Note: the PDK is modified. The flow below ran on IHP SG13G2 with a modified .lib file, in which the cells' delays, pin capacitances and power were randomly rescaled. The results are therefore not those of the original IHP SG13G2. The other PDK files (.lef, .gds, wire RC) are unchanged.

[src/rtl/if_fetch_queue_if.sv]
// rtl/if_fetch_queue_if.sv - instruction-memory and IF/ID handshake bundle for if_fetch_queue
//
// Purpose: groups the imem read channel and the IF/ID instruction channel.
// Signals:
//   imem_req    fetch -> imem   read request (one outstanding at most)
//   imem_addr   fetch -> imem   read address
//   imem_ack    imem  -> fetch  read data valid, one pulse per request
//   imem_data   imem  -> fetch  read data
//   inst_valid  fetch -> ID     head entry valid
//   inst        fetch -> ID     head instruction
//   inst_pc     fetch -> ID     PC of head instruction
//   inst_ready  ID    -> fetch  ID consumes the head this cycle
// Modports: master = fetch queue side, slave = memory/decode environment side.

interface if_fetch_queue_if;
  logic        imem_req;
  logic [31:0] imem_addr;
  logic        imem_ack;
  logic [31:0] imem_data;
  logic        inst_valid;
  logic [31:0] inst;
  logic [31:0] inst_pc;
  logic        inst_ready;

  modport master (
    output imem_req, imem_addr, inst_valid, inst, inst_pc,
    input  imem_ack, imem_data, inst_ready
  );

  modport slave (
    input  imem_req, imem_addr, inst_valid, inst, inst_pc,
    output imem_ack, imem_data, inst_ready
  );
endinterface

[src/rtl/if_fetch_queue.sv]
// rtl/if_fetch_queue.sv - fetch stage: single-outstanding imem reads into a small {pc,instr} queue
//
// Purpose: issues one instruction-memory read at a time from pc_i, advances the PC register
// (pc_we_o) only when a fetch is issued, and buffers returned {pc,instr} pairs for IF/ID.
// A redirect (flush_i) empties the queue and discards any in-flight response.
// Ports:
//   clk_i    in   clock, rising edge
//   rst_i    in   asynchronous, active-low reset
//   pc_i     in   current PC from the PC register
//   pc_we_o  out  PC write enable, high exactly in the issue cycle
//   flush_i  in   redirect: drop queue and in-flight fetch
//   bus      if   if_fetch_queue_if.master (imem read channel + IF/ID channel)
// Parameter: DEPTH queue entries (power of two, >= 2).
// Build option: IF_FETCH_BYPASS_EN defined forwards an ack straight to IF/ID when the queue
// is empty; undefined, inst_* come only from registered storage.

module if_fetch_queue #(
  parameter int DEPTH = 2
) (
  input  logic                   clk_i,
  input  logic                   rst_i,
  input  logic [31:0]            pc_i,
  output logic                   pc_we_o,
  input  logic                   flush_i,
  if_fetch_queue_if.master       bus
);

  localparam int PW = $clog2(DEPTH);
  localparam int CW = $clog2(DEPTH + 1);
  localparam logic [CW-1:0] DEPTH_C = CW'(DEPTH);

  typedef enum logic [1:0] {
    IDLE = 2'd0,
    WAIT = 2'd1,
    DROP = 2'd2
  } state_t;

  state_t          state_q, state_d;
  logic [CW-1:0]   count_q;
  logic [PW-1:0]   rd_ptr_q, wr_ptr_q;
  logic [31:0]     req_pc_q;
  logic [31:0]     mem_pc_q    [DEPTH];
  logic [31:0]     mem_instr_q [DEPTH];

  logic            issue;
  logic            push;
  logic            push_store;
  logic            pop;
  logic            byp;

  // Next-state and request generation. rst_i gates the IDLE issue so that all
  // outputs are quiet while reset is held.
  always_comb begin
    state_d = state_q;
    issue   = 1'b0;
    push    = 1'b0;
    case (state_q)
      IDLE: begin
        if (rst_i && (count_q < DEPTH_C) && !flush_i) begin
          issue   = 1'b1;
          state_d = WAIT;
        end
      end
      WAIT: begin
        if (bus.imem_ack) begin
          push    = !flush_i;
          state_d = IDLE;
        end else if (flush_i) begin
          state_d = DROP;
        end
      end
      DROP: begin
        if (bus.imem_ack) begin
          state_d = IDLE;
        end
      end
      default: state_d = IDLE;
    endcase
  end

`ifdef IF_FETCH_BYPASS_EN
  // Empty queue and a live response: hand it to ID in the ack cycle.
  assign byp = (state_q == WAIT) && bus.imem_ack && !flush_i && (count_q == '0);
`else
  assign byp = 1'b0;
`endif

  // A bypassed entry taken by ID this cycle never enters storage.
  assign push_store = push && !(byp && bus.inst_ready);
  assign pop        = (count_q != '0) && bus.inst_ready && !flush_i;

  assign pc_we_o        = issue;
  assign bus.imem_req   = issue;
  assign bus.imem_addr  = issue ? pc_i : 32'h0;
  assign bus.inst_valid = (count_q != '0) || byp;
  assign bus.inst       = byp ? bus.imem_data : mem_instr_q[rd_ptr_q];
  assign bus.inst_pc    = byp ? req_pc_q      : mem_pc_q[rd_ptr_q];

  always_ff @(posedge clk_i or negedge rst_i) begin
    if (!rst_i) begin
      state_q  <= IDLE;
      count_q  <= '0;
      rd_ptr_q <= '0;
      wr_ptr_q <= '0;
      req_pc_q <= '0;
      for (int i = 0; i < DEPTH; i++) begin
        mem_pc_q[i]    <= '0;
        mem_instr_q[i] <= '0;
      end
    end else begin
      state_q <= state_d;
      if (issue) begin
        req_pc_q <= pc_i;
      end
      if (flush_i) begin
        // Redirect wins over push and pop; push is already suppressed above.
        count_q  <= '0;
        rd_ptr_q <= wr_ptr_q;
      end else begin
        if (push_store) begin
          mem_pc_q[wr_ptr_q]    <= req_pc_q;
          mem_instr_q[wr_ptr_q] <= bus.imem_data;
          wr_ptr_q              <= wr_ptr_q + PW'(1);
        end
        if (pop) begin
          rd_ptr_q <= rd_ptr_q + PW'(1);
        end
        case ({push_store, pop})
          2'b10:   count_q <= count_q + CW'(1);
          2'b01:   count_q <= count_q - CW'(1);
          default: count_q <= count_q;
        endcase
      end
    end
  end

endmodule

[src/flat_wrapper.sv]
// flat-port wrapper written by rule: the top's interface ports become plain ports
module if_fetch_queue_flat 
#(
  parameter int DEPTH = 2
)
  (clk_i, rst_i, pc_i, pc_we_o, flush_i, bus_imem_req, bus_imem_addr, bus_inst_valid, bus_inst, bus_inst_pc, bus_imem_ack, bus_imem_data, bus_inst_ready);
  if_fetch_queue_if bus_i ();
  input  logic clk_i;
  input  logic rst_i;
  input  logic [31:0] pc_i;
  output logic pc_we_o;
  input  logic flush_i;
  output wire logic [$bits(bus_i.imem_req)-1:0] bus_imem_req;
  output wire logic [$bits(bus_i.imem_addr)-1:0] bus_imem_addr;
  output wire logic [$bits(bus_i.inst_valid)-1:0] bus_inst_valid;
  output wire logic [$bits(bus_i.inst)-1:0] bus_inst;
  output wire logic [$bits(bus_i.inst_pc)-1:0] bus_inst_pc;
  input wire logic [$bits(bus_i.imem_ack)-1:0] bus_imem_ack;
  input wire logic [$bits(bus_i.imem_data)-1:0] bus_imem_data;
  input wire logic [$bits(bus_i.inst_ready)-1:0] bus_inst_ready;
  assign bus_imem_req = bus_i.imem_req;
  assign bus_imem_addr = bus_i.imem_addr;
  assign bus_inst_valid = bus_i.inst_valid;
  assign bus_inst = bus_i.inst;
  assign bus_inst_pc = bus_i.inst_pc;
  assign bus_i.imem_ack = bus_imem_ack;
  assign bus_i.imem_data = bus_imem_data;
  assign bus_i.inst_ready = bus_inst_ready;
  if_fetch_queue #(.DEPTH(DEPTH)) u_core (.clk_i(clk_i), .rst_i(rst_i), .pc_i(pc_i), .pc_we_o(pc_we_o), .flush_i(flush_i), .bus(bus_i));
endmodule
[config.mk]
export PLATFORM = ihp-sg13g2
export DESIGN_NAME = if_fetch_queue_flat
export DESIGN_NICKNAME = d
export VERILOG_FILES = /design/src/rtl/if_fetch_queue_if.sv /design/src/rtl/if_fetch_queue.sv /design/src/flat_wrapper.sv
export SDC_FILE = /design/constraint.sdc
export NUM_CORES = 1
export LEC_CHECK = 0
export BUFFER_PORTS_ARGS = -buffer_cell sg13g2_buf_2
export CAP_MARGIN = 20
export CORE_UTILIZATION = 46
export DETAILED_ROUTE_END_ITERATION = 10
export GPL_TIMING_DRIVEN = 0
export LIB_FILES = /design/modified/sg13g2_stdcell_typ_1p20V_25C.lib
export PLACE_DENSITY = 0.7
export SLEW_MARGIN = 20
export SYNTH_ARGS = -nofsm -noshare
export SYNTH_HDL_FRONTEND = slang
export SYNTH_SLANG_ARGS = --single-unit
export TNS_END_PERCENT = 100
[constraint.sdc]
create_clock -name clk_i -period 2.3 [get_ports clk_i]
set_clock_uncertainty 0.2 [all_clocks]
set_input_delay 0.23 -clock clk_i [delete_from_list [all_inputs] [get_ports clk_i]]
set_output_delay 0.23 -clock clk_i [all_outputs]
set_load 0.01 [all_outputs]
[ihp-sg13g2_excerpts/config.mk]
# Some lines of ihp-sg13g2/config.mk
# A value set with ?= is a default, which the design's own settings replace.
export DONT_USE_CELLS += \
sg13g2_lgcp_1 \
sg13g2_sighold \
sg13g2_slgcp_1 \
sg13g2_dfrbp_2
export MIN_ROUTING_LAYER    ?= Metal2
export MAX_ROUTING_LAYER    ?= Metal5
[ihp-sg13g2_excerpts/tech.lef]
# Some lines of ihp-sg13g2/lef/sg13g2_tech.lef
LAYER Metal2
  TYPE ROUTING ;
  DIRECTION VERTICAL ;
  PITCH 0.48 ;
  WIDTH 0.20 ;
END Metal2
LAYER Metal3
  TYPE ROUTING ;
  DIRECTION HORIZONTAL ;
  PITCH 0.42 ;
  WIDTH 0.20 ;
END Metal3
LAYER Metal4
  TYPE ROUTING ;
  DIRECTION VERTICAL ;
  PITCH 0.48 ;
  WIDTH 0.20 ;
END Metal4
LAYER Metal5
  TYPE ROUTING ;
  DIRECTION HORIZONTAL ;
  PITCH 0.42 ;
  WIDTH 0.20 ;
END Metal5
# Some lines of ihp-sg13g2/lef/sg13g2_stdcell.lef
SITE CoreSite
  CLASS CORE ;
  SIZE 0.48 BY 3.78 ;
END CoreSite
[ihp-sg13g2_excerpts/setRC.tcl]
# Some lines of ihp-sg13g2/setRC.tcl
# kohm/um and pF/um, for estimates until the routed wires are extracted.
set_layer_rc -layer Metal2 -resistance 2.53519E-03 -capacitance 1.69121E-04
set_layer_rc -layer Metal3 -resistance 1.54329E-03 -capacitance 1.82832E-04
set_layer_rc -layer Metal4 -resistance 6.31424E-04 -capacitance 1.66454E-04
set_layer_rc -layer Metal5 -resistance 6.84051E-04 -capacitance 8.57431E-05
set_wire_rc -signal -resistance 2.07259E-03 -capacitance 1.73072E-04
set_wire_rc -clock -resistance 2.48603E-03 -capacitance 1.44812E-04
[ihp-sg13g2_excerpts/modified/cells.lib]
/* Modified .lib (not the original IHP SG13G2 values) */
/* An excerpt, not the whole library; the values are the modified ones that the flow read. It holds,
   for a selection of cell families, the type with the most instances after synthesis of run 1. It
   also covers part of the worst setup path after layout of run 1. Delay tables are given for some
   arcs of that path, cut to the rows and columns near its slews and loads. Of an arc's conditions,
   only those that set its delay on the path are kept. The other tables are samples, cut to their
   first index points. Other cells, attributes and tables are omitted. */
/* /design/modified/sg13g2_stdcell_typ_1p20V_25C.lib (modified) */
library (sg13g2_stdcell_typ_1p20V_25C) {
  delay_model : table_lookup;
  capacitive_load_unit (1,pf);
  leakage_power_unit : "1pW";
  time_unit : "1ns";
  voltage_unit : "1V";
  input_threshold_pct_fall : 50;
  input_threshold_pct_rise : 50;
  nom_voltage : 1.2;
  output_threshold_pct_fall : 50;
  output_threshold_pct_rise : 50;
  slew_lower_threshold_pct_fall : 20;
  slew_lower_threshold_pct_rise : 20;
  slew_upper_threshold_pct_fall : 80;
  slew_upper_threshold_pct_rise : 80;
  power_lut_template (POWER_7x7ds1) {
    variable_1 : input_transition_time;
    variable_2 : total_output_net_capacitance;
  }
  lu_table_template (TIMING_DELAY_7x7ds1) {
    variable_1 : input_net_transition;
    variable_2 : total_output_net_capacitance;
  }
  power_lut_template (passive_POWER_7x1ds1) {
    variable_1 : input_transition_time;
  }
  cell (sg13g2_a21oi_1) {
    area : 9.072;
    cell_leakage_power : 53.8042;
    pin (Y) {
      direction : "output";
      function : "!((A1*A2)+B1)";
      timing () {
        related_pin : "A1";
        timing_sense : negative_unate;
        timing_type : combinational;
        cell_rise (TIMING_DELAY_7x7ds1) {
          index_1 ("0.0186, 0.0966");
          index_2 ("0.001, 0.0234, 0.039");
          values ( \
            "0.0637979, 0.243036, 0.365481", \
            "0.098801, 0.28718, 0.410202" \
          );
        }
      }
    }
    pin (A1) {
      direction : "input";
      capacitance : 0.00334545;
    }
    pin (A2) {
      direction : "input";
      capacitance : 0.00338493;
    }
    pin (B1) {
      direction : "input";
      capacitance : 0.0031949;
    }
  }
  cell (sg13g2_and2_1) {
    area : 9.072;
    cell_leakage_power : 78.4377;
    pin (X) {
      direction : "output";
      function : "(A*B)";
      timing () {
        related_pin : "A";
        timing_sense : positive_unate;
        timing_type : combinational;
        cell_rise (TIMING_DELAY_7x7ds1) {
          index_1 ("0.0186, 0.0966");
          index_2 ("0.001, 0.0234, 0.039");
          values ( \
            "0.104087, 0.212079, 0.280692", \
            "0.154625, 0.264145, 0.332639" \
          );
        }
      }
    }
    pin (A) {
      direction : "input";
      capacitance : 0.00340703;
    }
    pin (B) {
      direction : "input";
      capacitance : 0.0033984;
    }
  }
  cell (sg13g2_buf_16) {
    area : 45.36;
    cell_leakage_power : 997.481;
    pin (X) {
      direction : "output";
      function : "A";
      internal_power () {
        related_pin : "A";
        rise_power (POWER_7x7ds1) {
          index_1 ("0.0186, 0.0966");
          index_2 ("0.001, 0.3744, 0.624");
          values ( \
            "0.0651903, 0.0725459, 0.0730362", \
            "0.0641652, 0.0692707, 0.070965" \
          );
        }
      }
    }
    pin (A) {
      direction : "input";
      capacitance : 0.0170499;
    }
  }
  cell (sg13g2_buf_2) {
    area : 9.072;
    pin (X) {
      direction : "output";
      function : "A";
      timing () {
        related_pin : "A";
        timing_sense : positive_unate;
        timing_type : combinational;
        cell_rise (TIMING_DELAY_7x7ds1) {
          index_1 ("0.0186, 0.0966");
          index_2 ("0.001, 0.0468");
          values ( \
            "0.0712067, 0.160277", \
            "0.118756, 0.209198" \
          );
        }
      }
    }
    pin (A) {
      direction : "input";
      capacitance : 0.00261926;
    }
  }
  cell (sg13g2_buf_8) {
    area : 23.5872;
    pin (X) {
      direction : "output";
      function : "A";
      timing () {
        related_pin : "A";
        timing_sense : positive_unate;
        timing_type : combinational;
        cell_rise (TIMING_DELAY_7x7ds1) {
          index_1 ("0.0966, 0.174");
          index_2 ("0.001, 0.1872");
          values ( \
            "0.118972, 0.212973", \
            "0.150211, 0.246705" \
          );
        }
      }
    }
    pin (A) {
      direction : "input";
      capacitance : 0.00856578;
    }
  }
  cell (sg13g2_dfrbpq_1) {
    area : 48.9888;
    cell_leakage_power : 444.149;
    pin (Q) {
      direction : "output";
      function : "IQ";
      timing () {
        related_pin : "CLK";
        timing_sense : non_unate;
        timing_type : rising_edge;
        cell_rise (TIMING_DELAY_7x7ds1) {
          index_1 ("0.0186, 0.0966, 0.174");
          index_2 ("0.001, 0.0234, 0.039");
          values ( \
            "0.19539, 0.276945, 0.33109", \
            "0.242354, 0.324627, 0.378918", \
            "0.27444, 0.356563, 0.410839" \
          );
        }
      }
    }
    pin (CLK) {
      direction : "input";
      capacitance : 0.0034344;
      internal_power () {
        rise_power (passive_POWER_7x1ds1) {
          index_1 ("0.0186, 0.0966, 0.174");
          values ( \
            "0.013919, 0.0134322, 0.0134655" \
          );
        }
      }
    }
    pin (D) {
      direction : "input";
      capacitance : 0.00176033;
    }
    pin (RESET_B) {
      direction : "input";
      capacitance : 0.00630746;
    }
    ff (IQ,IQN) {
      clear : "RESET_B'";
      clocked_on : "CLK";
      next_state : "D";
    }
  }
  cell (sg13g2_inv_1) {
    area : 5.4432;
    cell_leakage_power : 28.3514;
    pin (Y) {
      direction : "output";
      function : "!(A)";
      timing () {
        related_pin : "A";
        timing_sense : negative_unate;
        timing_type : combinational;
        cell_rise (TIMING_DELAY_7x7ds1) {
          index_1 ("0.0186, 0.0966");
          index_2 ("0.001, 0.0234");
          values ( \
            "0.0318753, 0.13159", \
            "0.0617418, 0.197437" \
          );
        }
      }
    }
    pin (A) {
      direction : "input";
      capacitance : 0.00263805;
    }
  }
  cell (sg13g2_mux2_1) {
    area : 18.144;
    cell_leakage_power : 214.315;
    pin (X) {
      direction : "output";
      function : "(!S*A0)+(S*A1)";
      timing () {
        related_pin : "S";
        timing_sense : negative_unate;
        timing_type : combinational;
        when : "(A0 * !A1)";
        cell_fall (TIMING_DELAY_7x7ds1) {
          index_1 ("0.174, 0.3294");
          index_2 ("0.001, 0.0234");
          values ( \
            "0.216458, 0.290251", \
            "0.250636, 0.324535" \
          );
        }
      }
      internal_power () {
        related_pin : "S";
        rise_power (POWER_7x7ds1) {
          index_1 ("0.0186, 0.0966, 0.174");
          index_2 ("0.001, 0.0234, 0.039");
          values ( \
            "0.0148859, 0.0155101, 0.0155552", \
            "0.0147361, 0.0153286, 0.0154244", \
            "0.0146849, 0.0151614, 0.0152624" \
          );
        }
      }
    }
    pin (A0) {
      direction : "input";
      capacitance : 0.00272494;
    }
    pin (A1) {
      direction : "input";
      capacitance : 0.00282692;
    }
    pin (S) {
      direction : "input";
      capacitance : 0.0049493;
    }
  }
  cell (sg13g2_nand2b_1) {
    area : 9.072;
    cell_leakage_power : 77.1708;
    pin (Y) {
      direction : "output";
      function : "!(!A_N*B)";
    }
    pin (A_N) {
      direction : "input";
      capacitance : 0.00271304;
    }
    pin (B) {
      direction : "input";
      capacitance : 0.0036607;
    }
  }
  cell (sg13g2_nand3b_1) {
    area : 12.7008;
    pin (Y) {
      direction : "output";
      function : "!(!A_N*B*C)";
      timing () {
        related_pin : "C";
        timing_sense : negative_unate;
        timing_type : combinational;
        cell_fall (TIMING_DELAY_7x7ds1) {
          index_1 ("0.0186, 0.0966, 0.174");
          index_2 ("0.001, 0.0234");
          values ( \
            "0.107218, 0.349434", \
            "0.151695, 0.403973", \
            "0.181435, 0.45039" \
          );
        }
      }
    }
    pin (A_N) {
      direction : "input";
      capacitance : 0.0026893;
    }
    pin (B) {
      direction : "input";
      capacitance : 0.00359744;
    }
    pin (C) {
      direction : "input";
      capacitance : 0.00361771;
    }
  }
  cell (sg13g2_nor2b_1) {
    area : 9.072;
    cell_leakage_power : 101.601;
    pin (Y) {
      direction : "output";
      function : "!(A+!B_N)";
    }
    pin (A) {
      direction : "input";
      capacitance : 0.00324506;
    }
    pin (B_N) {
      direction : "input";
      capacitance : 0.00251518;
    }
  }
  cell (sg13g2_nor3_2) {
    area : 16.3296;
    pin (Y) {
      direction : "output";
      function : "!(A+B+C)";
      timing () {
        related_pin : "C";
        timing_sense : negative_unate;
        timing_type : combinational;
        cell_rise (TIMING_DELAY_7x7ds1) {
          index_1 ("0.0186, 0.0966");
          index_2 ("0.001, 0.0468");
          values ( \
            "0.0504647, 0.276343", \
            "0.0757849, 0.308295" \
          );
        }
      }
    }
    pin (A) {
      direction : "input";
      capacitance : 0.00639326;
    }
    pin (B) {
      direction : "input";
      capacitance : 0.0063845;
    }
    pin (C) {
      direction : "input";
      capacitance : 0.00618475;
    }
  }
  cell (sg13g2_o21ai_1) {
    area : 9.072;
    cell_leakage_power : 83.5824;
    pin (Y) {
      direction : "output";
      function : "!((A1+A2)*B1)";
      timing () {
        related_pin : "A1";
        timing_sense : negative_unate;
        timing_type : combinational;
        cell_rise (TIMING_DELAY_7x7ds1) {
          index_1 ("0.0186, 0.0966");
          index_2 ("0.001, 0.0234, 0.039");
          values ( \
            "0.131009, 0.438309, 0.648729", \
            "0.186883, 0.501823, 0.712797" \
          );
        }
      }
    }
    pin (A1) {
      direction : "input";
      capacitance : 0.00354013;
    }
    pin (A2) {
      direction : "input";
      capacitance : 0.00350763;
    }
    pin (B1) {
      direction : "input";
      capacitance : 0.00337011;
    }
  }
  cell (sg13g2_or2_1) {
    area : 9.072;
    cell_leakage_power : 91.916;
    pin (X) {
      direction : "output";
      function : "(A+B)";
      timing () {
        related_pin : "A";
        timing_sense : positive_unate;
        timing_type : combinational;
        cell_rise (TIMING_DELAY_7x7ds1) {
          index_1 ("0.0186, 0.0966, 0.174");
          index_2 ("0.001, 0.0234, 0.039");
          values ( \
            "0.0698947, 0.151703, 0.20556", \
            "0.115978, 0.198435, 0.252357", \
            "0.145696, 0.229231, 0.283103" \
          );
        }
      }
    }
    pin (A) {
      direction : "input";
      capacitance : 0.00316;
    }
    pin (B) {
      direction : "input";
      capacitance : 0.00294031;
    }
  }
  cell (sg13g2_xnor2_1) {
    area : 14.5152;
    cell_leakage_power : 171.395;
    pin (Y) {
      direction : "output";
      function : "!(A^B)";
      timing () {
        related_pin : "A";
        timing_sense : non_unate;
        timing_type : combinational;
        cell_rise (TIMING_DELAY_7x7ds1) {
          index_1 ("0.0186, 0.0966, 0.174");
          index_2 ("0.001, 0.0234, 0.039");
          values ( \
            "0.08377, 0.287079, 0.425574", \
            "0.126184, 0.336618, 0.475674", \
            "0.152533, 0.379405, 0.519662" \
          );
        }
      }
    }
    pin (A) {
      direction : "input";
      capacitance : 0.0069148;
    }
    pin (B) {
      direction : "input";
      capacitance : 0.00625862;
    }
  }
}
(results with the modified .lib)
Word-level counts from Yosys, hierarchy flattened
Index checks and enable logic that the tools add are counted.
{ "classes": {"n_eq_ne": 7, "n_bitwise": 3, "mux": 24, "n_lt_le_gt_ge": 4, "reduce_logical": 12, "add_sub_neg": 4} }
{ "ops": {"columns": ["cell", "count"], "rows": [
  ["two-way mux 32 bit", 8],
  ["bitwise mux 64 bit", 2],
  ["demux 32 bit (select 1 bit)", 1],
  ["two-way mux 2 bit", 5],
  ["two-way mux 1 bit", 6],
  ["case mux 2 bit (3 select lines)", 1],
  ["logical AND 1 bit", 5],
  ["== test 2 x 1 -> 1 bit, second input constant", 2],
  ["== test 2 bit, second input constant", 2],
  ["greater-or-equal comparator 2 bit, second input constant", 2],
  ["NOT 1 -> 2 bit", 2],
  ["case mux 2 bit (2 select lines)", 1],
  ["nonzero test 2 bit", 2],
  ["inequality test 3 bit, second input constant", 1],
  ["AND reduction 3 bit", 1],
  ["nonzero test 3 bit", 1],
  ["adder 1 bit, second input constant", 2],
  ["adder 2 x 1 -> 2 bit, second input constant", 1],
  ["zero test 2 bit", 1],
  ["less-than comparator 2 x 1 -> 1 bit, second input constant", 1],
  ["less-than comparator 2 bit, second input constant", 1],
  ["inequality test 2 x 1 -> 1 bit, second input constant", 1],
  ["inequality test 2 bit, second input constant", 1],
  ["AND reduction 2 bit", 1],
  ["3 further kinds", 3]
]} }
{ "word_totals": {"out_inout_bits": 99, "reg_bits": 166} }

Longest topological paths before layout
Gate-level depths: netlist of run 1.
{ "logic_depth": {"ltp_word": 6, "ltp_mapped": 6, "ltp_nobuf": 3} }

Worst setup path before layout of run 1
No wires, ideal clock.
{ "synth_path": {"kind": "flip-flop to flip-flop", "from": "reg u_core.state_q[1]", "to": "reg u_core.mem_pc_q[0] (netlist name)", "path_stages_with_launch": 6, "setup_time_ns": 0.154, "required_time_ns": 1.946, "slack_ns": 0.713, "synth_period_minus_slack_ns": 1.587, "path_buffers": 2, "arrival_time_ns": 1.232, "cell_sequence": "dfrbpq_1 > nand3b_1 > nor3_2 > buf_8 > buf_16 > mux2_1"} }
{ "synth_via": {"elab_chain_len": 3} }
{ "synth_lines": {"columns": ["element", "line", "source"], "rows": [
  ["start: declaration", "if_fetch_queue.sv:38", "state_t state_q, state_d;"],
  ["start signal: assignment", "if_fetch_queue.sv:111", "state_q <= state_d;"],
  ["== test 2 x 1 -> 1 bit", "if_fetch_queue.sv:57", "case (state_q)"],
  ["two-way mux 1 bit", "if_fetch_queue.sv:57", null],
  ["AND reduction 2 bit (no source line)", null, null],
  ["end signal: indexed assignment", "if_fetch_queue.sv:121", "mem_pc_q[wr_ptr_q] <= req_pc_q;"],
  ["end: declaration", "if_fetch_queue.sv:42", "logic [31:0] mem_pc_q [DEPTH];"]
]} }
No other way between the ends.
A chain may end at the register's enable or synchronous reset.

Final worst setup path of run 1
{ "layout_path": {"from": "in bus_imem_ack", "to": "reg u_core.mem_pc_q[50] (netlist name)"} }
{ "layout_via": {"elab_chain_len": 3} }
{ "layout_lines": {"columns": ["element", "line", "source"], "rows": [
  ["start: declaration", "flat_wrapper.sv:18", "input wire logic [$bits(bus_i.imem_ack)-1:0] bus_imem_ack;"],
  ["two-way mux 1 bit", "if_fetch_queue.sv:65", "if (bus.imem_ack) begin"],
  ["two-way mux 1 bit", "if_fetch_queue.sv:57", null],
  ["AND reduction 2 bit (no source line)", null, null]
]} }
No other way between the ends.

Cells and area after synthesis of run 1, for the excerpt's cell types
{ "synth_cells_by_type": {"columns": ["cell_type", "count", "area_um2"], "rows": [
  ["mux2_1", 217, 3937.2],
  ["dfrbpq_1", 166, 8132.1],
  ["and2_1", 32, 290.3],
  ["buf_16", 12, 544.3],
  ["buf_8", 7, 165.1],
  ["nor2b_1", 5, 45.4],
  ["buf_2", 3, 27.2],
  ["nor3_2", 2, 32.7],
  ["a21oi_1", 2, 18.1],
  ["nand2b_1", 2, 18.1],
  ["o21ai_1", 2, 18.1],
  ["xnor2_1", 1, 14.5],
  ["nand3b_1", 1, 12.7],
  ["or2_1", 1, 9.1],
  ["inv_1", 1, 5.4],
  ["types not in the excerpt (10)", 28, 346.5],
  ["total", 482, 13617.0]
]} }

Worst setup path after layout of run 1, arc by arc
With extracted wires. A load is pins plus wire; the timer also models wire resistance, so a delay can differ from the table's value at that load.
{ "layout_path_start": {"kind": "input port to flip-flop", "port_arrival_ns": 0.2300} }
{ "layout_path_arcs": {"columns": ["cell_type", "arc", "edge_in_out", "wire_delay_in_ns", "input_slew_ns", "load_cap_pF", "arc_delay_ns", "t_out_ns"], "rows": [
  ["dlygate4sd3_1", "A -> X", "rise -> rise", 0.0000, 0.0001, 0.0062, 0.4488, 0.6788],
  ["buf_2", "A -> X", "rise -> rise", 0.0001, 0.0579, 0.0268, 0.1456, 0.8245],
  ["nand3b_1", "C -> Y", "rise -> fall", 0.0005, 0.0823, 0.0032, 0.1679, 0.9929],
  ["buf_2", "A -> X", "fall -> fall", 0.0000, 0.1136, 0.0197, 0.1630, 1.1559],
  ["nor3_2", "C -> Y", "fall -> rise", 0.0002, 0.0562, 0.0113, 0.1141, 1.2701],
  ["buf_8", "A -> X", "rise -> rise", 0.0002, 0.1235, 0.0231, 0.1410, 1.4113],
  ["buf_4", "A -> X", "rise -> rise", 0.0002, 0.0374, 0.1400, 0.2396, 1.6510],
  ["buf_16", "A -> X", "rise -> rise", 0.0011, 0.1915, 0.0194, 0.1598, 1.8119],
  ["buf_1", "A -> X", "rise -> rise", 0.0002, 0.0348, 0.0626, 0.2936, 2.1057],
  ["mux2_1", "S -> X", "rise -> fall", 0.0005, 0.3283, 0.0057, 0.2658, 2.3720]
]} }
{ "layout_capture": {"arrival_time_ns": 2.3721, "required_time_ns": 2.4390, "slack_ns": 0.0668} }

(results with the modified .lib)
==> metrics.yaml, run 1 <==
multi_input_area_um2: 4680
wire_per_inst_um: 32.5
antenna_found_initial: 0
synth_common_cells: "217 x mux2_1, 166 x dfrbpq_1, 32 x and2_1"
cts.sinks: 166
outcome: "finished, violations left"
tns_ps: 0
max-clock-path-buffers: 3
yosysMostFrequentCell: "mux2_1"
yosys.cell_types.count: 25
critPathKind: "in2reg"
ant_nets: 0
die_w_um: 207
syn_nets: 551
cts_buffers: 49
drc: 0
num_antenna_cells: 0
slew_violations: 0
cp_slowest_stage_delay_ps: 450
violations: "max-fanout violations"
cp-end-kind: "flip-flop"
num_rows: 45
synth_top_area_cell: "dfrbpq_1"
place_area_um2: 15500
stdcell_count: 836
vias: 4848
hold_path_depth: 3
drv_fanout: 1
leakage_nw: 742
cp_cell_sequence: "dlygate4sd3_1 -> buf_2 -> nand3b_1 -> buf_2 -> nor3_2 -> buf_8 -> buf_4 -> buf_16 -> buf_1 -> mux2_1"
ys_seq_area_share_pct: 59.7
die-area_um2: 42900
worst_slack_ps: 66.8
drt_iter0_markers: 166
rsz0062_at_grt: "false"
min_to: "u_core.count_q[1]"
synth_top_area_share_pct: 59.7
min_period_ps: 2230
start_util_pct: 46.7
synth_area_um2: 13600
cts_root_buffer: "buf_8"
grt_usage_pct: 8.64
clk_latency_ps: 490
hold_class: "in2reg"
netlist_top_cells_area: "dfrbpq_1 60%, mux2_1 29%, buf_16 4.0%"
ioPinCount: 168
ys_warn_count: 1
critPathArrivalTime_ps: 2370
yosys.area_share.simple_pct: 3.61
cp_top_family: "buffers and inverters"
ir_drop_mv: 10.1
grt_pass1_wl_um: 42000
maxCapViolCount: 0
htree_num_levels: 5
n_tap_cell: 0
synth_xor_area_share_pct: 0.213
fin_crit_sh_pct: 97.1
setup_viol: 0
cp.required_ps: 2440
cts_tree: "done"
crit_top_cell: "buf_2"
reg2reg_slack_ps: 100
place_hpwl_um: 20100
first_pass_iters: 4
coreArea_um2: 29100
worst_pin_slew_ps: 369
max_freq_mhz: 448
syn_inst: 482
r2r_end: "u_core.mem_pc_q[50]"
finalWirelength_um: 27200
ys_seq_elements: 166
relSlewSlack_pct: 85.3
crit_path_max_fanout: 8
path_clk_slew_ps: 40
worstPathBufferInverterCount: 7
reg2reg_from: "u_core.state_q[1]"
post-place-ws_ps: -1190
final_area_um2: 18600
grt_pass1_vias: 5691
globalplace.congestion: 0.538
syn2layout_area_growth_pct: 36.8
synthMuxAreaShare_pct: 30.1
placed_cells: 706
powerDensity_nw_per_um2: 728
via_per_inst: 5.80
overflow: 0
die_y_um: 207
io_buffers: 166
synth_comb_area_leader: "multiplexers"
rr_worst_depth: 8
avgSynthCellArea_um2: 28.3
hp-start: "flush_i"
cp-start-kind: "primary input"
grt_max_degree: 17
total_power_mw: 13.6
register_area_um2: 8140
nFillCells: 1276
worst_path_max_delay_cell: "dlygate4sd3_1"
hold_violations: 0
nNetsFinal: 901
synth_ff_type: "dfrbpq_1"
synth_compound_area_share_pct: 0.439
final_layout_size_suffix_gt1_share_pct: 33.3
logic make-up after synthesis:
kind of cell,Yosys count
buf+inv,32
simple gates,51
flops,166
xor+xnor,2
mux,225
compound gates,6
layout by cell type, fill, tap and decap left out:
master / Yosys / routed
mux2_1: 217 / 217
buf_2: 3 / 181
dfrbpq_1: 166 / 164
dlygate4sd3_1: 0 / 68
buf_1: 9 / 52
buf_8: 7 / 38
buf_16: 12 / 36
and2_1: 32 / 32
buf_4: 0 / 10
mux2_2: 8 / 8
nor2b_1: 5 / 5
nor2_1: 4 / 4
nand2b_1: 2 / 2
nor3_2: 2 / 2
a21oi_1: 2 / 2
o21ai_1: 2 / 2
dfrbpq_2: 0 / 2
nor4_2: 1 / 1
or2_1: 1 / 1
inv_1: 1 / 1
nand3b_1: 1 / 1
a21o_1: 1 / 1
a22oi_1: 1 / 1
and4_1: 1 / 1
nor4_1: 1 / 1
xnor2_1: 1 / 1
xor2_1: 1 / 1
nand2_1: 1 / 1
metal layers:
metal   vias to the layer above  routed length [µm]  share of wire, %  GRT usage (%)
Metal5                        -                   0                 0              0
Metal4                        0                  87              0.32              0
Metal3                       19               12300                45           14.2
Metal2                     2274               14800                55           21.0
Metal1                     2555                   -                 -              -
what timing repair did:
| item | 4_1_cts | 5_1_grt |
|---|---|---|
| hold buffers | 68 | 0 |
| setup endpoints to repair | 203 | 56 |
| gates resized for setup | 43 | 9 |
| pin swaps | 5 | 2 |
| gates cloned | 0 | 0 |
| hold endpoints to repair | 102 | 0 |
| setup buffers | 8 | 3 |
where the power goes:
group	total [mW]	internal (mW)	switching (mW)
Clock	2.93	1.93	1.01
Combinational	3.20	2.23	0.974
Sequential	7.43	7.01	0.421
worst max-delay path by stage:
stage	startpoint	to	slack (ps)	depth (start not counted)
after floorplan	u_core.state_q[1]	u_core.mem_pc_q[0]	710	5
after global placement	rst_i	bus_imem_addr[23]	-2420	7
after detailed placement	rst_i	bus_imem_addr[15]	-1190	12
after CTS	u_core.count_q[1]	bus_imem_addr[19]	-2	8
after global routing	u_core.count_q[1]	bus_imem_addr[23]	0.3	7
final	bus_imem_ack	u_core.mem_pc_q[50]	70	10
final cells by class:
cell class,count,area share (%)
timing repair buffer,301,17.9
inverter,1,0.0292
clock buffer,55,8.54
sequential,166,43.7
buffer,29,4.69
multi-input combinational,284,25.1
worst register-to-register path: stages, from the launching register on:
cell,delay [ps]
dfrbpq_1,260
nand3b_1,210
buf_2,160
nor3_2,110
buf_8,140
buf_4,240
buf_16,160
buf_1,290
mux2_1,270
sequential cells by signal, indices dropped and copies added (netlist names):
signal,count
u_core.wr_ptr_q,1
u_core.mem_pc_q,64
u_core.state_q,2
u_core.count_q,2
u_core.req_pc_q,32
u_core.rd_ptr_q,1
u_core.mem_instr_q,64
through the flow:
stage | utilization [%] | hold slack (ps)
after global placement | 51.9 | 177
final | 63.9 | 30.2
after global routing | 63.9 | 49.8
after detailed placement | 53.3 | 179
after floorplan | - | 98.3
after CTS | 63.8 | 13.5
(Power assumes the default switching activity.)
==> inputs of run 2 (changes only) <==
--- a/config.mk
+++ b/config.mk
@@ -8,6 +8,7 @@
 export BUFFER_PORTS_ARGS = -buffer_cell sg13g2_buf_2
 export CAP_MARGIN = 20
 export CORE_UTILIZATION = 46
+export CTS_BUF_LIST = sg13g2_buf_4 sg13g2_buf_8
 export DETAILED_ROUTE_END_ITERATION = 10
 export GPL_TIMING_DRIVEN = 0
 export LIB_FILES = /design/modified/sg13g2_stdcell_typ_1p20V_25C.lib
==> constraint.sdc (replaced) <==
create_clock -name clk_i -period 2.3 [get_ports clk_i]
set_clock_uncertainty 0.2 [all_clocks]
set_input_delay 0.345 -clock clk_i [delete_from_list [all_inputs] [get_ports clk_i]]
set_output_delay 0.345 -clock clk_i [all_outputs]
set_load 0.01 [all_outputs]
(results with the modified .lib)
==> metrics.yaml, run 2 (same netlist as run 1, synthesis figures left out) <==
hold_class: "in2reg"
clk_latency_ps: 400
path_clk_slew_ps: 30
r2r_end: "u_core.mem_instr_q[38]"
outcome: "finished, violations left"
ir_drop_mv: 4.52
cts_root_buffer: "buf_8"
via_per_inst: 5.85
setup_viol: 0
crit_top_cell: "buf_8"
worst_path_max_delay_cell: "buf_8"
start_util_pct: 46.7
cts.sinks: 166
num_antenna_cells: 0
drt_iter0_markers: 185
htree_num_levels: 5
wire_per_inst_um: 32.4
largestRegisters: "u_core.mem_instr_q x64, u_core.mem_pc_q x64, u_core.req_pc_q x32"
worstPathBufferInverterCount: 7
total_power_mw: 13.0
first_pass_iters: 4
min_period_ps: 2210
grt_pass1_wl_um: 42000
die_w_um: 207
antenna_found_initial: 0
rsz0062_at_grt: "true"
min_to: "u_core.rd_ptr_q"
finalWirelength_um: 27100
num_rows: 45
final_cell_mix: "217 x mux2_1, 177 x buf_2, 164 x dfrbpq_1, 65 x dlygate4sd3_1, 56 x buf_8"
cp_top_family: "buffers and inverters"
cp.required_ps: 1750
grt_pass1_vias: 5731
io_buffers: 166
cp-start-kind: "primary input"
whs_ps: 58.4
hold_path_depth: 2
maxCapViolCount: 0
globalplace.congestion: 0.538
multi_input_area_um2: 4680
worst_pin_slew_ps: 380
final_layout_size_suffix_gt1_share_pct: 33.3
n_tap_cell: 0
ant_nets: 0
relSlewSlack_pct: 84.8
grt_usage_pct: 8.63
metal4_length_um: 177
cp_cell_sequence: "buf_2 -> buf_8 -> buf_8 -> nand2b_1 -> nor4_2 -> buf_8 -> buf_16 -> buf_16 -> and2_1 -> buf_2"
wl_metal3_um: 12300
register_area_um2: 8140
hold_violations: 0
fin_util_pct: 62.6
coreArea_um2: 29100
die-area_um2: 42900
metal2_length_um: 14600
hp-start: "flush_i"
violations: "max-fanout violations"
max_freq_mhz: 452
rr_worst_depth: 8
reg2reg_from: "u_core.state_q[1]"
crit_path_max_fanout: 8
max-clock-path-buffers: 3
place_hpwl_um: 20100
grt_max_degree: 17
vias: 4884
powerDensity_nw_per_um2: 714
cp-end-kind: "output pin"
overflow: 0
drc: 0
leakage_nw: 753
routed.top_layer: "Metal4"
nFillCells: 1320
nNetsFinal: 900
die_y_um: 207
cp_slowest_stage_delay_ps: 200
critPathArrivalTime_ps: 1670
ioPinCount: 168
cts_tree: "done"
drv_fanout: 1
reg2reg_slack_ps: 120
slew_violations: 0
syn2layout_area_growth_pct: 34.0
layout_commonest_cell: "mux2_1"
cts_buffers: 49
critPathKind: "in2out"
fin_crit_sh_pct: 96.1
-- run 2: cell count changes in the layout (fill, tap and decap cells not counted), sizes merged --
cell | before | now
dlygate4sd3 | 68 | 65
buf | 317 | 319
-- run 2: routing by layer --
layer	up-vias	global-route usage [%]
Metal2	2305	20.9
Metal3	25	14.3
Metal1	2554	-
Metal5	-	0
Metal4	0	0
-- run 2: worst max-delay path by stage --
stage	start	endpoint	slack, ps	cells past startpoint
6_report	rst_i	bus_imem_addr[10]	90	10
5_1_grt	u_core.count_q[1]	bus_imem_addr[10]	-20	7
4_1_cts	u_core.count_q[1]	bus_imem_addr[15]	-30	8
3_5_place_dp	rst_i	bus_imem_addr[15]	-1420	12
3_3_place_gp	rst_i	bus_imem_addr[23]	-2650	7
2_1_floorplan	flush_i	bus_imem_addr[0]	510	5
-- run 2: what timing repair did --
item / in CTS / in global routing
resized for setup: 47 / 13
hold buffers: 64 / 1
setup endpoints to repair: 223 / 97
setup buffers: 11 / 3
hold endpoints to repair: 94 / 1
pin swaps: 25 / 1
-- run 2: per-stage QoR --
step / instances / setup TNS, ps / setup WS [ps] / instance area [µm²]
floorplan: 482 / 0 / 510 / 13600
global placement: 648 / -411170 / -2650 / 15100
detailed placement: 706 / -126130 / -1420 / 15500
CTS: 833 / -339 / -27.5 / 18300
global route: 835 / -148 / -23.8 / 18200
finish: 835 / 0 / 89.6 / 18200
-- run 2: layout make-up --
class	instances	share of cell area [%]
inverter	1	0.0298
multi-input combinational	284	25.6
buffer	29	4.78
sequential	166	44.6
timing repair buffer	300	18.2
clock buffer	55	6.81
-- run 2: power by group --
part           internal (mW)  switching (mW)  total [mW]
Combinational           2.24           0.972        3.21
Clock                   1.47           0.921        2.39
Sequential              7.01           0.425        7.43
